**config.mk**
```make
export PLATFORM = asap7
export DESIGN_NAME = branch_predict_unit_flat
export DESIGN_NICKNAME = d
export VERILOG_FILES = /design/src/rtl/branch_predict_unit_if.sv /design/src/rtl/branch_predict_unit.sv /design/src/flat_wrapper.sv
export SDC_FILE = /design/constraint.sdc
export NUM_CORES = 1
export LEC_CHECK = 0
export CAP_MARGIN = 15
export CORE_MARGIN = 1.2
export CORE_UTILIZATION = 39
export CORNER = BC
export DETAILED_ROUTE_END_ITERATION = 8
export DONT_BUFFER_PORTS = 1
export GPL_TIMING_DRIVEN = 0
export PLACE_DENSITY_LB_ADDON = 0.12
export SLEW_MARGIN = 20
export SYNTH_ARGS = -nofsm -noshare
export SYNTH_HDL_FRONTEND = slang
export SYNTH_SLANG_ARGS = --single-unit
```
**constraint.sdc**
```tcl
# times in ps, capacitances in fF
create_clock -name clk -period 516 [get_ports clk]
set_input_delay 0 -clock clk [delete_from_list [all_inputs] [get_ports clk]]
set_output_delay 0 -clock clk [all_outputs]
set_load 5 [all_outputs]
```
**src/rtl/branch_predict_unit_if.sv**
```systemverilog
// Resolve request/result bundle between issue and the branch unit.
// master drives requests, slave returns registered results.
interface branch_predict_unit_if #(
  parameter int ADDR_WIDTH = 32,
  parameter int DATA_WIDTH = 32,
  parameter int DISP_WIDTH = 16
);
  logic                  in_valid;
  logic                  in_flush;
  logic [ADDR_WIDTH-1:0] in_pc;
  logic [2:0]            in_br_code;
  logic [DATA_WIDTH-1:0] in_rs1;
  logic [DATA_WIDTH-1:0] in_rs2;
  logic [DISP_WIDTH-1:0] in_disp;
  logic                  in_pred_taken;
  logic                  out_valid;
  logic [ADDR_WIDTH-1:0] out_next_pc;
  logic                  out_taken;
  logic                  out_mispredict;

  modport master (
    output in_valid, in_flush, in_pc, in_br_code,
    output in_rs1, in_rs2, in_disp, in_pred_taken,
    input  out_valid, out_next_pc, out_taken, out_mispredict
  );

  modport slave (
    input  in_valid, in_flush, in_pc, in_br_code,
    input  in_rs1, in_rs2, in_disp, in_pred_taken,
    output out_valid, out_next_pc, out_taken, out_mispredict
  );
endinterface

```
**src/rtl/branch_predict_unit.sv**
```systemverilog
// Single-stage branch resolver with a 2-bit saturating BHT
// read by fetch, misprediction flagging and perf counters.
module branch_predict_unit #(
  parameter int ADDR_WIDTH  = 32,
  parameter int DATA_WIDTH  = 32,
  parameter int DISP_WIDTH  = 16,
  parameter int DISP_SHIFT  = 2,
  parameter int PC_INC      = 4,
  parameter int BHT_ENTRIES = 64,
  parameter int CNT_WIDTH   = 32
) (
  input  logic                  clk,
  input  logic                  rst_n,
  input  logic [ADDR_WIDTH-1:0] lookup_pc,
  output logic                  lookup_taken,
  branch_predict_unit_if.slave  bus,
  output logic [CNT_WIDTH-1:0]  br_count,
  output logic [CNT_WIDTH-1:0]  mispred_count
);
  localparam int IW = $clog2(BHT_ENTRIES);

  typedef enum logic [2:0] {
    BR_EQ, BR_NE, BR_LT, BR_GE,
    BR_LTU, BR_GEU, BR_ALWAYS, BR_NONE
  } br_code_e;

  logic [1:0]            r_bht [BHT_ENTRIES];
  logic                  r_valid;
  logic                  r_taken;
  logic                  r_mis;
  logic [ADDR_WIDTH-1:0] r_next_pc;
  logic [CNT_WIDTH-1:0]  r_br_cnt;
  logic [CNT_WIDTH-1:0]  r_mp_cnt;

  br_code_e              w_code;
  logic                  w_acc;
  logic                  w_taken;
  logic                  w_cond;
  logic                  w_mis;
  logic [IW-1:0]         w_lk_idx;
  logic [IW-1:0]         w_up_idx;
  logic [1:0]            w_cnt;
  logic [1:0]            w_cnt_nxt;
  logic [ADDR_WIDTH-1:0] w_seq_pc;
  logic [ADDR_WIDTH-1:0] w_off;
  logic [ADDR_WIDTH-1:0] w_next_pc;
  logic                  w_unused_pc;

  assign w_code   = br_code_e'(bus.in_br_code);
  assign w_acc    = bus.in_valid && !bus.in_flush;
  assign w_lk_idx = lookup_pc[DISP_SHIFT +: IW];
  assign w_up_idx = bus.in_pc[DISP_SHIFT +: IW];
  assign w_unused_pc = ^lookup_pc;

  assign lookup_taken = r_bht[w_lk_idx][1];

  always_comb begin
    w_taken = 1'b0;
    w_cond  = 1'b1;
    unique case (w_code)
      BR_EQ:     w_taken = bus.in_rs1 == bus.in_rs2;
      BR_NE:     w_taken = bus.in_rs1 != bus.in_rs2;
      BR_LT:     w_taken = $signed(bus.in_rs1) <  $signed(bus.in_rs2);
      BR_GE:     w_taken = $signed(bus.in_rs1) >= $signed(bus.in_rs2);
      BR_LTU:    w_taken = bus.in_rs1 <  bus.in_rs2;
      BR_GEU:    w_taken = bus.in_rs1 >= bus.in_rs2;
      BR_ALWAYS: begin w_taken = 1'b1; w_cond = 1'b0; end
      BR_NONE:   begin w_taken = 1'b0; w_cond = 1'b0; end
    endcase
  end

  assign w_seq_pc = bus.in_pc + ADDR_WIDTH'(PC_INC);
  assign w_off = {{(ADDR_WIDTH-DISP_WIDTH){bus.in_disp[DISP_WIDTH-1]}},
                  bus.in_disp} << DISP_SHIFT;
  assign w_next_pc = w_taken ? w_seq_pc + w_off : w_seq_pc;
  assign w_mis = w_taken ^ bus.in_pred_taken;

  assign w_cnt = r_bht[w_up_idx];
  always_comb begin
    w_cnt_nxt = w_cnt;
    if (w_taken && w_cnt != 2'd3)
      w_cnt_nxt = w_cnt + 2'd1;
    else if (!w_taken && w_cnt != 2'd0)
      w_cnt_nxt = w_cnt - 2'd1;
  end

  always_ff @(posedge clk or negedge rst_n) begin
    if (!rst_n) begin
      for (int i = 0; i < BHT_ENTRIES; i++)
        r_bht[i] <= 2'b01;
    end else if (w_acc && w_cond) begin
      r_bht[w_up_idx] <= w_cnt_nxt;
    end
  end

  always_ff @(posedge clk or negedge rst_n) begin
    if (!rst_n) begin
      r_valid   <= 1'b0;
      r_taken   <= 1'b0;
      r_mis     <= 1'b0;
      r_next_pc <= '0;
    end else begin
      r_valid <= w_acc;
      if (w_acc) begin
        r_taken   <= w_taken;
        r_mis     <= w_mis;
        r_next_pc <= w_next_pc;
      end
    end
  end

  // counters saturate rather than wrap so long runs stay meaningful
  always_ff @(posedge clk or negedge rst_n) begin
    if (!rst_n) begin
      r_br_cnt <= '0;
      r_mp_cnt <= '0;
    end else if (w_acc) begin
      if (w_code != BR_NONE && r_br_cnt != '1)
        r_br_cnt <= r_br_cnt + CNT_WIDTH'(1);
      if (w_mis && r_mp_cnt != '1)
        r_mp_cnt <= r_mp_cnt + CNT_WIDTH'(1);
    end
  end

  assign bus.out_valid      = r_valid;
  assign bus.out_taken      = r_taken;
  assign bus.out_mispredict = r_mis;
  assign bus.out_next_pc    = r_next_pc;
  assign br_count           = r_br_cnt;
  assign mispred_count      = r_mp_cnt;
endmodule
```
**src/flat_wrapper.sv**
```systemverilog
// flat-port wrapper written by rule: the top's interface ports become plain ports
module branch_predict_unit_flat 
#(
  parameter int ADDR_WIDTH  = 32,
  parameter int DATA_WIDTH  = 32,
  parameter int DISP_WIDTH  = 16,
  parameter int DISP_SHIFT  = 2,
  parameter int PC_INC      = 4,
  parameter int BHT_ENTRIES = 64,
  parameter int CNT_WIDTH   = 32
)
  (clk, rst_n, lookup_pc, lookup_taken, br_count, mispred_count, bus_in_valid, bus_in_flush, bus_in_pc, bus_in_br_code, bus_in_rs1, bus_in_rs2, bus_in_disp, bus_in_pred_taken, bus_out_valid, bus_out_next_pc, bus_out_taken, bus_out_mispredict);
  branch_predict_unit_if #(.ADDR_WIDTH(ADDR_WIDTH), .DATA_WIDTH(DATA_WIDTH), .DISP_WIDTH(DISP_WIDTH)) bus_i ();
  input  logic clk;
  input  logic rst_n;
  input  logic [ADDR_WIDTH-1:0] lookup_pc;
  output logic lookup_taken;
  output logic [CNT_WIDTH-1:0] br_count;
  output logic [CNT_WIDTH-1:0] mispred_count;
  input wire logic [$bits(bus_i.in_valid)-1:0] bus_in_valid;
  input wire logic [$bits(bus_i.in_flush)-1:0] bus_in_flush;
  input wire logic [$bits(bus_i.in_pc)-1:0] bus_in_pc;
  input wire logic [$bits(bus_i.in_br_code)-1:0] bus_in_br_code;
  input wire logic [$bits(bus_i.in_rs1)-1:0] bus_in_rs1;
  input wire logic [$bits(bus_i.in_rs2)-1:0] bus_in_rs2;
  input wire logic [$bits(bus_i.in_disp)-1:0] bus_in_disp;
  input wire logic [$bits(bus_i.in_pred_taken)-1:0] bus_in_pred_taken;
  output wire logic [$bits(bus_i.out_valid)-1:0] bus_out_valid;
  output wire logic [$bits(bus_i.out_next_pc)-1:0] bus_out_next_pc;
  output wire logic [$bits(bus_i.out_taken)-1:0] bus_out_taken;
  output wire logic [$bits(bus_i.out_mispredict)-1:0] bus_out_mispredict;
  assign bus_i.in_valid = bus_in_valid;
  assign bus_i.in_flush = bus_in_flush;
  assign bus_i.in_pc = bus_in_pc;
  assign bus_i.in_br_code = bus_in_br_code;
  assign bus_i.in_rs1 = bus_in_rs1;
  assign bus_i.in_rs2 = bus_in_rs2;
  assign bus_i.in_disp = bus_in_disp;
  assign bus_i.in_pred_taken = bus_in_pred_taken;
  assign bus_out_valid = bus_i.out_valid;
  assign bus_out_next_pc = bus_i.out_next_pc;
  assign bus_out_taken = bus_i.out_taken;
  assign bus_out_mispredict = bus_i.out_mispredict;
  branch_predict_unit #(.ADDR_WIDTH(ADDR_WIDTH), .DATA_WIDTH(DATA_WIDTH), .DISP_WIDTH(DISP_WIDTH), .DISP_SHIFT(DISP_SHIFT), .PC_INC(PC_INC), .BHT_ENTRIES(BHT_ENTRIES), .CNT_WIDTH(CNT_WIDTH)) u_core (.clk(clk), .rst_n(rst_n), .lookup_pc(lookup_pc), .lookup_taken(lookup_taken), .bus(bus_i), .br_count(br_count), .mispred_count(mispred_count));
endmodule
```
==> out/results.txt, run 1 <==
Data on the critical path is required at its endpoint by 573 ps. In the post-synthesis netlist, the biggest area contributors are DFFASRHQNx1 (34%), XNOR2x2 (7.9%), NAND2x1 (6.7%). Per report_power, the clock group accounts for 27.6% of the total.

Wires add up to 7410 um. The buffers plus inverters on the worst setup path is 1, and the adder-cell share of the synthesized area is 1.27%. Summed over all nets, the switching power comes to 0.712 mW. Fill cell total of the finished layout: 3522.

The worst supply voltage drop on vdd came out at 0.00317 V. Number of distinct library cells after synthesis: 44. In the global route stage, overall resource usage came out at 10.9%. The data arrival time of the critical path was 503 ps. The number of buffers added by the clock tree synthesis step was 15.

For the count of pins on the block boundary, the log shows 252. The number of nets in the finished design came out at 2501. The maximum root-to-sink buffer count is 3. The number of global-route vias before repair was 17800; the xor/xnor cell area share of the yosys netlist was 10.2%. For the core box area, the log shows 647 sq um. TritonCTS built the clock tree. The post-synthesis share of cell area spent on and, or, nand and nor gates works out to 24.3%. The clock tree root buffer cell is BUFx8.

The reported leakage power was 167 nW. The cell-internal power is 1.21 mW, and the post-CTS clock slew at the launch and capture registers of the worst setup and hold paths is 15 ps. The maximum clock skew at final layout is 9.68 ps, and the combinational share of power is 36.4%. The logs give 0 for the number of nets with antenna violations after routing and 0.590 for the final weighted congestion in routability-driven placement.

Setup repair after global routing left no endpoint under its margin. For the clock latency reported for the late side of the worst-skew pair, the log shows 70 ps. The pre-antenna-repair detailed-routing pass consisted of 4 iterations. Port buffering added 0 buffers. The tools report the final sum of negative setup slack as 0 ps.

The tightest min-delay check is of the in -> async type. Traced cell by cell, the critical path runs through OR4x1, OR3x1, OR4x1, OR4x1, OR5x1, OR3x1, OR4x1, OR4x1, OR5x1, AND4x2, BUFx6f, NAND3x1, XNOR2x2. Entering global routing, the biggest net connects 158 pins. The type of destination of the critical path is a register. The maximum level of the CTS H-tree was 1. The busiest metal layer after global routing is M2. Relative to the synthesized area, the layout overhead comes to 12.9%. The run gives 0 as the count of unresolved DRC violations after routing.

Relative contribution of sequential cells to total power: 36.0%. After synthesis, the largest family of logic cells by area is simple AND/OR/NAND/NOR gates. The M3 usage was 22.3%; the area of the multi-input gates was 150 sq um. The synthesized area per cell is 0.129 sq um.

The share of the synthesized area in the top cell type works out to 33.8%. The portion of the clock cycle consumed by the worst path in the final layout is 86.5%. Derived from the worst setup path, the maximum achievable clock frequency is 2240 MHz. For this design, the sink count on the clock tree is 227. The overall power is 1.93 mW, and the async set-or-reset flop fraction in the synthesized netlist is 100%.

The slowest stage of the critical path is the DFFASRHQNx1 cell. The run gives 2.96% as the global-route M4 utilization. The final route contains 20200 vias.

Minimum clock period: 446 ps. The run finished with clean final reports. For this run, global-route usage on M2 was measured as 25.8%. Across the run, the number of max-cap violations was 0. The most common cell in the synthesized netlist is INVx1. The initial cell density of the core came out at 39.4%. The path length in cells of the critical path came out at 13. Power spread over the standard cell area amounts to 6700 mW/mm^2.

The die outline height was 27.9 um; the flip-flop and latch area was 86.1 sq um. The run gives 0 as the number of setup violations in the final report. After global routing the overflow that remains totals 0. In the final layout, the share of cells above drive strength 1 is 34.7%.

The critical path is of the reg -> reg type. Counting flops and latches in the post-synthesis netlist gives 227. Most common flop cell mapped by yosys: DFFASRHQNx1. The pin slew with the least headroom to its limit works out to 258 ps.

0 antenna diodes ended up in the layout. Broken down by cell family, the worst path's largest delay share belongs to simple AND/OR/NAND/NOR gates. Net switching is 37.0% of the power. The tools report the post-CTS setup buffer count as 0.

Sorting the synthesized cells by how often they occur yields INVx1 (253), DFFASRHQNx1 (227), NAND2x1 (195), AO21x1 (181), XNOR2x2 (125). The die covers 781 sq um. The first global-routing pass estimated 10800 um of wire. The die is 27.9 um wide. STA classifies the critical path startpoint as a register. The final hold violation count is 0. In this run the cell area of the synthesized design comes to 255 sq um. The fraction of the yosys area taken by sequential cells came out at 33.8%. Detail-routed via count per cell: 7.77. The post-detailed-route wirelength per cell was 2.86 um; the largest driver fanout on the critical path was 10. The tools report the count of final max-slew check failures as 0.

For the total half-perimeter wirelength after legalization and detailed placement, the log shows 5390 um. Measured against its own limit, the worst slew margin works out to 19.2%. Row generation in the floorplan step produced 94 rows.

In this run, the number of DRC markers left after iteration 0 of detailed routing was 419. The number of cell instances on the worst register-to-register path came out at 13. The largest incremental delay on the critical path was 53 ps. DFFASRHQNx1 takes more of the synthesized area than any other cell. The total number of yosys warnings was 1; the cell count after synthesis was 1976. The most numerous cell type found on the critical path is OR4x1. The fraction of the mapped netlist area in compound gates was 23.0%.
[cell type report]
class	count	share of cell area (%)
Tap cell	236	2.39
Multi-Input combinational cell	1390	52.0
Tie cell	227	3.45
Timing Repair Buffer	129	3.69
Buffer	105	2.72
Sequential cell	227	29.9
Inverter	253	3.85
Clock inverter	8	0.249
Clock buffer	18	1.65
[cell usage in the layout, fill, tap and decap left out, types with 36 or more instances in the layout]
cell type	count
INVx1	253
NOR2x1	82
NAND2x1	195
OA21x2	106
AND3x1	89
OA211x2	100
AND4x1	36
AO21x1	181
XNOR2x2	125
OR3x1	73
BUFx2	228
TIEHIx1	227
AND2x2	118
DFFASRHQNx1	227
OAI21x1	40
[power by group through the flow]
stage	Combinational, mW	Sequential, mW	Clock, mW
2_1_floorplan	0.574	0.696	0
5_1_grt	0.727	0.698	0.557
3_5_place_dp	0.656	0.706	0
4_1_cts	0.696	0.695	0.536
6_report	0.700	0.694	0.531
3_3_place_gp	0.641	0.706	0
[sequential cells by signal, indices dropped and copies added (netlist names)]
signal / count
u_core.br_count: 32
u_core.bus.out_mispredict: 1
u_core.bus.out_next_pc: 32
u_core.bus.out_taken: 1
u_core.bus.out_valid: 1
u_core.mispred_count: 32
u_core.r_bht: 128
[worst reg2reg max path, delay by kind of cell, from the launching register on]
kind | cells | stage delay (ps)
AND/OR/NAND/NOR | 11 | 338
flip-flops | 1 | 53
XOR/XNOR | 1 | 25
buffers and inverters | 1 | 18
[worst paths after layout]
check	startpoint	end	slack, ps
worst min-delay path	rst_n	u_core.mispred_count[8]	1
max in group asynchronous	rst_n	u_core.r_bht[110]	341
min in group clk	bus_in_pc[9]	u_core.bus.out_next_pc[9]	4
worst max-delay path	u_core.mispred_count[2]	u_core.mispred_count[29]	70
worst max register to register	u_core.mispred_count[2]	u_core.mispred_count[29]	70
worst min register to register	u_core.br_count[31]	u_core.br_count[31]	39
[routing by layer]
layer  vias to the layer above  wire (um)
M1                        7199          -
M2                       11400       2800
M3                        1413       3570
M4                         174        803
M5                           0        225
M6                           0          0
M7                           -          0
[kinds of logic (layout without fill, tap and decap cells)]
kind of cell,count (synthesis),after routing
other,1,227
AO/OA/AOI/OAI,530,530
adder cells (fa/ha/maj),24,24
flip-flops,227,227
AND/OR/NAND/NOR,675,675
XOR/XNOR,161,161
buffers and inverters,358,513
[what timing repair did]
action | CTS | global route
endpoints found under the hold margin | 306 | 20
hold buffers | 124 | 1
setup endpoints to repair | 0 | 0
[through the flow]
step	cells	hold WS [ps]	area (sq um)	worst slack, ps	util, %
6_report	2593	1.48	287	69.6	44.4
4_1_cts	2589	0.202	286	71.8	44.3
3_3_place_gp	2438	-8.96	271	76.0	41.9
5_1_grt	2593	0.169	287	60.2	44.4
2_1_floorplan	2202	-25.8	264	100	-
3_5_place_dp	2439	-15.5	272	73.4	42.0
Power figures use the tool's default switching activity.
==> run 2, diff against run 1 <==
==> constraint.sdc (replaced) <==
# times in ps, capacitances in fF
create_clock -name clk -period 516 [get_ports clk]
set_input_delay 25.8 -clock clk [delete_from_list [all_inputs] [get_ports clk]]
set_output_delay 25.8 -clock clk [all_outputs]
set_load 5 [all_outputs]
==> run 2 against run 1 <==
Effect of this change: fmax increased by 0.48%; clock-buffer cell count unchanged; final cell count decreased by 3.5%; register-to-register slack improved by 2 ps; power decreased by 1.5%; critical path depth unchanged; combinational power decreased by 4.0%.
==> out/results.txt, run 2 (synthesized netlist as in run 1, its figures left out) <==
The flow ran to the end, and the final reports show no timing, DRC or antenna violations. The count of final max-slew check failures was 0 (unchanged). The number of detailed-route iterations in the first pass came out at 4 (unchanged). Worst supply voltage drop on vdd: 0.00316 V (was 0.00317 V). The register name with the most flops was u_core.r_bht (unchanged). The fraction of final layout cells with drive strength greater than 1 came out at 32.0% (was 34.7%). Number of flip-flops under the largest register name: 128 (unchanged). For the number of setup violations in the final report, the log shows 0 (unchanged).

The post-CTS clock slew at the launch and capture registers of the worst setup and hold paths was 15 ps (about the same). The launching element type of the critical path was a register (unchanged). The maximum level of the CTS H-tree is 1 (unchanged). Leading cell types in the layout, fill and taps excluded: INVx1 (253), DFFASRHQNx1 (227), TIEHIx1 (227), NAND2x1 (195), AO21x1 (181) (was INVx1 (253), BUFx2 (228), DFFASRHQNx1 (227), TIEHIx1 (227), NAND2x1 (195)).

The post-detailed-route wirelength per cell works out to 2.92 um (was 2.86 um). The area of the die was 781 sq um (unchanged); the worst endpoint required time was 573 ps (about the same). The run gives 15 (unchanged) as the number of buffers added by the clock tree synthesis step.

The kind of cell adding the most delay to the critical path is simple AND/OR/NAND/NOR gates (unchanged). The maximum root-to-sink buffer count is 3 (unchanged), and the initial DRC count is 414 (was 419). The tools report the post-CTS setup buffer count as 0 (unchanged).

The die outline height is 27.9 um (unchanged), and the number of non-filler instances in the completed layout is 2501 (was 2593). The final hold violation count is 0 (unchanged). The number of maximum-capacitance violations was 0 (unchanged); the total half-perimeter wirelength after legalization and detailed placement was 5390 um (unchanged).

The minimum clock period is 444 ps (was 446 ps), and the final weighted congestion in routability-driven placement is 0.590 (unchanged). The largest driver fanout on the critical path was 10 (unchanged); the core box area was 647 sq um (unchanged). Setup repair after global routing left no endpoint under its margin. The worst max-slew margin expressed relative to the limit is 26.9% (was 19.2%).

The tools report the type of destination of the critical path as a register (unchanged). The overall track demand over capacity in global routing is 10.8% (was 10.9%), and the instance count after placement with tap cells included is 2439 (unchanged). The buffers plus inverters on the worst setup path works out to 1 (unchanged). For the total number of clock tree sinks, the log shows 227 (unchanged).

Routed wire length: 7300 um (was 7410 um). The cell occurring most often along the worst timing path was OR4x1 (unchanged). The most frequent standard cell in the layout excluding fill and tap cells is INVx1 (unchanged). For the number of nets in the finished design, the log shows 2409 (was 2501).

CP cell instances: OR4x1, OR3x1, OR4x1, OR4x1, OR5x1, OR3x1, OR4x1, OR4x1, OR5x1, AND4x2, BUFx6f, NAND3x1, XNOR2x2 (unchanged). The detail-routed via count per cell works out to 7.92 (was 7.77). The tools report the clock latency reported for the late side of the worst-skew pair as 71 ps (was 70 ps).

The worst setup path category is reg -> reg (unchanged). The pin slew with the least headroom to its limit was 234 ps (was 258 ps); the fill cell total of the finished layout was 3463 (was 3522). The largest incremental delay on the critical path is 53 ps (about the same), and the reported leakage power is 162 nW (was 167 nW). The hold buffer count at CTS is 32 (was 124), and the port buffer count is 0 (unchanged). The logs give 2250 MHz (was 2240 MHz) for the highest clock rate and 0 (unchanged) for the number of nets with antenna violations after routing.

The number of global-route vias before repair is 17400 (was 17800), and the wire length of the first global-routing pass is 10600 um (was 10800 um). The overflow left after global routing came out at 0 (unchanged). TritonCTS built the clock tree. The number of inserted diodes is 0 (unchanged). The clock tree root buffer cell is BUFx8 (unchanged).

The relative area change from synthesis to final layout is 10.3% (was 12.9%), and the count of unresolved DRC violations after routing is 0 (unchanged). The cell type of the slowest stage on the worst timing path is DFFASRHQNx1 (unchanged). The maximum clock skew at final layout was 10.0 ps (was 9.68 ps); the portion of the clock cycle consumed by the worst path in the final layout was 86.1% (was 86.5%). The run gives 19800 (was 20200) as the via count of the routed design. The maximum number of pins on one net before global-route repair is 158 (unchanged), and the power density of the placed cells is 6750 mW/mm^2 (was 6700 mW/mm^2). The count of pins on the block boundary was 252 (unchanged). The type of the tightest min-delay check was in -> reg (was in -> async). The worst hold margin is 4.13 ps (was 1.48 ps), and the final sum of negative setup slack is 0 ps (unchanged). The data arrival time of the critical path is 501 ps (was 503 ps).

The width of the die was 27.9 um (unchanged); the placement row count was 94 (unchanged). Initial cell density of the core: 39.4% (unchanged).
-- run 2: cell type report --
type / instances / area, sq um / share of cell area [%]
multi-input cells: 1390 / 150 / 53.3
flip-flops and latches: 227 / 86.1 / 30.7
inverters: 253 / 11.1 / 3.94
tie cells: 227 / 9.93 / 3.54
plain buffers: 105 / 7.81 / 2.78
well taps: 236 / 6.88 / 2.45
clock buffers: 18 / 4.75 / 1.69
repair buffers: 37 / 3.91 / 1.39
clock inverters: 8 / 0.714 / 0.255
-- run 2: path summary, 6_finish.rpt --
path | start | to | slack [ps] | cells after the start
setup / recovery | u_core.mispred_count[2] | u_core.mispred_count[29] | 72 | 13
hold / removal | bus_in_disp[0] | u_core.bus.out_next_pc[2] | 4 | 4
setup reg to reg | u_core.mispred_count[2] | u_core.mispred_count[29] | 72 | 13
hold reg to reg | u_core.br_count[31] | u_core.br_count[31] | 39 | 1
max in group asynchronous | rst_n | u_core.r_bht[110] | 350 | 6
min in group asynchronous | rst_n | u_core.r_bht[41] | 14 | 5
-- run 2: metrics by stage --
step / worst slack [ps] / util (%) / power [mW] / instance area [sq um]
after floorplan: 100 / - / 1.27 / 264
after global placement: 58.6 / 41.9 / 1.35 / 271
after detailed placement: 58.7 / 42.0 / 1.36 / 272
after CTS: 71.8 / 43.2 / 1.90 / 280
after global routing: 60.8 / 43.4 / 1.95 / 281
final: 71.8 / 43.4 / 1.90 / 281
-- run 2: power by group --
| group | total (mW) | leakage (nW) | switching [mW] | internal, mW |
|---|---|---|---|---|
| sequential | 0.693 | 26.4 | 0.0615 | 0.632 |
| combinational | 0.672 | 131 | 0.377 | 0.295 |
| clock | 0.531 | 5.22 | 0.264 | 0.267 |
| total | 1.90 | 162 | 0.703 | 1.19 |
-- run 2: worst reg2reg max path, stage by stage (launching register included) --
cell and delay, ps:
DFFASRHQNx1 53, OR4x1 33, OR3x1 27, OR4x1 33
OR4x1 33, OR5x1 40, OR3x1 29, OR4x1 35
OR4x1 34, OR5x1 35, AND4x2 19, BUFx6f 18
NAND3x1 18, XNOR2x2 25
-- run 2: routing by layer --
metal	vias to the layer above	routed length [um]	GRT usage, %
M7	-	0	0
M4	177	789	3.28
M1	7015	-	-
M2	11200	2770	25.1
M5	4	236	2.25
M6	0	0	0
M3	1375	3500	21.8
==> run 3, diff against run 2 <==
==> constraint.sdc (replaced) <==
# times in ps, capacitances in fF
create_clock -name clk -period 516 [get_ports clk]
set_input_delay 51.6 -clock clk [delete_from_list [all_inputs] [get_ports clk]]
set_output_delay 51.6 -clock clk [all_outputs]
set_load 5 [all_outputs]
==> run 3 against run 2 <==
Effect of this change: final cell count down 0.96%; die area unchanged; global-route usage down 0.089 points; clock-buffer cell count unchanged; wire length down 0.89%; largest cell class unchanged; sequential cell count unchanged; fmax about the same.
==> out/results.txt, run 3 (synthesized netlist as in run 1, its figures left out) <==
The highest clock rate came out at 2250 MHz (about the same). The pin slew with the least headroom to its limit is 252 ps (was 234 ps). The logs give 0 (unchanged) for the post-CTS setup buffer count and 1.89 mW (was 1.90 mW) for the overall power. Number of nets with antenna violations after routing: 0 (unchanged). Number of maximum-capacitance violations: 0 (unchanged).

The post-CTS clock slew at the launch and capture registers of the worst setup and hold paths is 15 ps (about the same). The run gives 161 nW (was 162 nW) as the reported leakage power. Setup repair after global routing left no endpoint under its margin.

The cell type of the slowest stage on the worst timing path is DFFASRHQNx1 (unchanged). For the number of nets in the finished design, the log shows 2385 (was 2409). Largest driver fanout on the critical path: 10 (unchanged). Cell occurring most often along the worst timing path: OR4x1 (unchanged). For the least setup slack across all paths after layout, the log shows 72.0 ps (was 71.8 ps). The total half-perimeter wirelength after legalization and detailed placement was 5390 um (unchanged); the number of setup violations in the final report was 0 (unchanged). The minimum clock period is 444 ps (about the same). The maximum level of the CTS H-tree was 1 (unchanged); the number of flip-flops under the largest register name was 128 (unchanged). Cell-internal power: 1.19 mW (about the same). The logs give 0.700 mW (was 0.703 mW) for the power spent charging and discharging nets and 94 (unchanged) for the placement row count. The relative area change from synthesis to final layout was 9.54% (was 10.3%).

The count of final max-slew check failures is 0 (unchanged), and the detail-routed via count per cell is 7.89 (was 7.92). For the worst endpoint required time, the log shows 572 ps (was 573 ps). CP cell instances: OR4x1, OR3x1, OR4x1, OR4x1, OR5x1, OR3x1, OR4x1, OR4x1, OR5x1, AND4x2, BUFx6f, NAND3x1, XNOR2x2 (unchanged).

The initial cell density of the core is 39.4% (unchanged), and the combinational share of power is 35.3% (was 35.5%). After clock tree synthesis, the repair step resized 0 gates. The tools report the type of destination of the critical path as a register (unchanged). The relative contribution of sequential cells to total power was 36.7% (was 36.6%); the number of detailed-route iterations in the first pass was 4 (unchanged).

Type of the tightest min-delay check: in -> reg (unchanged). The overall track demand over capacity in global routing was 10.7% (was 10.8%); the port buffer count was 0 (unchanged). The worst max-slew margin expressed relative to the limit was 21.1% (was 26.9%); the fraction of power consumed by the clock network was 28.1% (was 28.0%). The kind of cell adding the most delay to the critical path is simple AND/OR/NAND/NOR gates (unchanged).

The logs give 10.1 ps (was 10.0 ps) for the maximum clock skew at final layout and 17200 (was 17400) for the number of global-route vias before repair. The flow ran to the end, and the final reports show no timing, DRC or antenna violations. Leading cell types in the layout, fill and taps excluded: INVx1 (253), DFFASRHQNx1 (227), TIEHIx1 (227), NAND2x1 (195), AO21x1 (181) (unchanged).

The buffers plus inverters on the worst setup path was 1 (unchanged); the worst supply voltage drop on vdd was 0.00316 V (about the same). The worst setup path category was reg -> reg (unchanged). The tools report the total number of clock tree sinks as 227 (unchanged).

The initial DRC count was 416 (was 414). The run gives 15 (unchanged) as the number of buffers added by the clock tree synthesis step. TritonCTS built the clock tree.

Wire length of the first global-routing pass: 10500 um (was 10600 um). The worst hold margin is 5.72 ps (was 4.13 ps), and the final weighted congestion in routability-driven placement is 0.590 (unchanged). The die outline height is 27.9 um (unchanged). The routed wire length is 7240 um (was 7300 um), and the maximum root-to-sink buffer count is 3 (unchanged). Register name with the most flops: u_core.r_bht (unchanged). Core box area: 647 sq um (unchanged). For the data arrival time of the critical path, the log shows 500 ps (was 501 ps).

Count of pins on the block boundary: 252 (unchanged). The overflow left after global routing is 0 (unchanged), and the final sum of negative setup slack is 0 ps (unchanged). The run gives 781 sq um (unchanged) as the area of the die.

The hold buffer count at CTS is 6 (was 32). The logs give 0 (unchanged) for the final hold violation count and 158 (unchanged) for the maximum number of pins on one net before global-route repair. The portion of the clock cycle consumed by the worst path in the final layout came out at 86.0% (was 86.1%). The logs give 0 (unchanged) for the number of inserted diodes and 2439 (unchanged) for the instance count after placement with tap cells included. The tools report the clock tree root buffer cell as BUFx8 (unchanged).

The width of the die is 27.9 um (unchanged). For the via count of the routed design, the log shows 19500 (was 19800). The run gives 0 (unchanged) as the count of unresolved DRC violations after routing. The most frequent standard cell in the layout excluding fill and tap cells is INVx1 (unchanged).

The post-detailed-route wirelength per cell was 2.92 um (about the same). The power density of the placed cells is 6770 mW/mm^2 (was 6750 mW/mm^2), and the fraction of final layout cells with drive strength greater than 1 is 31.3% (was 32.0%). The switching part of the total power was 37.0% (was 37.1%); the number of non-filler instances in the completed layout was 2477 (was 2501). The largest incremental delay on the critical path works out to 53 ps (about the same). For the clock latency reported for the late side of the worst-skew pair, the log shows 70 ps (was 71 ps). Launching element type of the critical path: a register (unchanged). The setup slack at placement came out at 32.9 ps (was 58.7 ps).
-- run 3: changes by cell type in the layout (fill, tap and decap cells not counted), sizes merged --
| cell | change |
|---|---|
| BUF | -24 |
-- run 3: worst min-delay path, cell delays in order --
cell and delay [ps]:
AND3x1 9, BUFx2 12, AO21x1 12
-- run 3: worst paths after layout --
kind,slack [ps],startpoint,cells after the start,to
worst max-delay path,72,u_core.mispred_count[2],13,u_core.mispred_count[29]
worst min-delay path,6,bus_in_pc[1],3,u_core.bus.out_next_pc[1]
worst max register to register,72,u_core.mispred_count[2],13,u_core.mispred_count[29]
worst min register to register,39,u_core.br_count[31],1,u_core.br_count[31]
max in group asynchronous,357,rst_n,3,u_core.r_bht[110]
min in group asynchronous,7,rst_n,2,u_core.r_bht[41]
-- run 3: area by class of cell --
cell class	count	area [sq um]
tap	236	6.88
fill	3452	368
inverter	253	11.1
sequential	227	86.1
timing repair buffer	13	2.06
clock buffer	18	4.75
buffer	105	7.81
tie	227	9.93
multi-input combinational	1390	150
clock inverter	8	0.714
-- run 3: power by group through the flow --
stage | sequential (mW) | combinational (mW) | clock (mW)
after floorplan | 0.696 | 0.574 | 0
after global placement | 0.706 | 0.641 | 0
after detailed placement | 0.706 | 0.656 | 0
after CTS | 0.695 | 0.662 | 0.536
after global routing | 0.697 | 0.692 | 0.557
final | 0.693 | 0.666 | 0.530
-- run 3: through the flow --
step,area [sq um],util (%)
detailed placement,272,42.0
global placement,271,41.9
finish,279,43.1
floorplan,264,-
global route,279,43.1
CTS,278,42.9
-- run 3: layer usage --
layer	track usage [%]	routed length (um)	up-vias
M1	-	-	6967
M2	24.7	2730	11100
M3	21.6	3470	1303
M4	3.55	804	184
M5	2.21	235	2
M6	0	0	0
M7	0	0	-
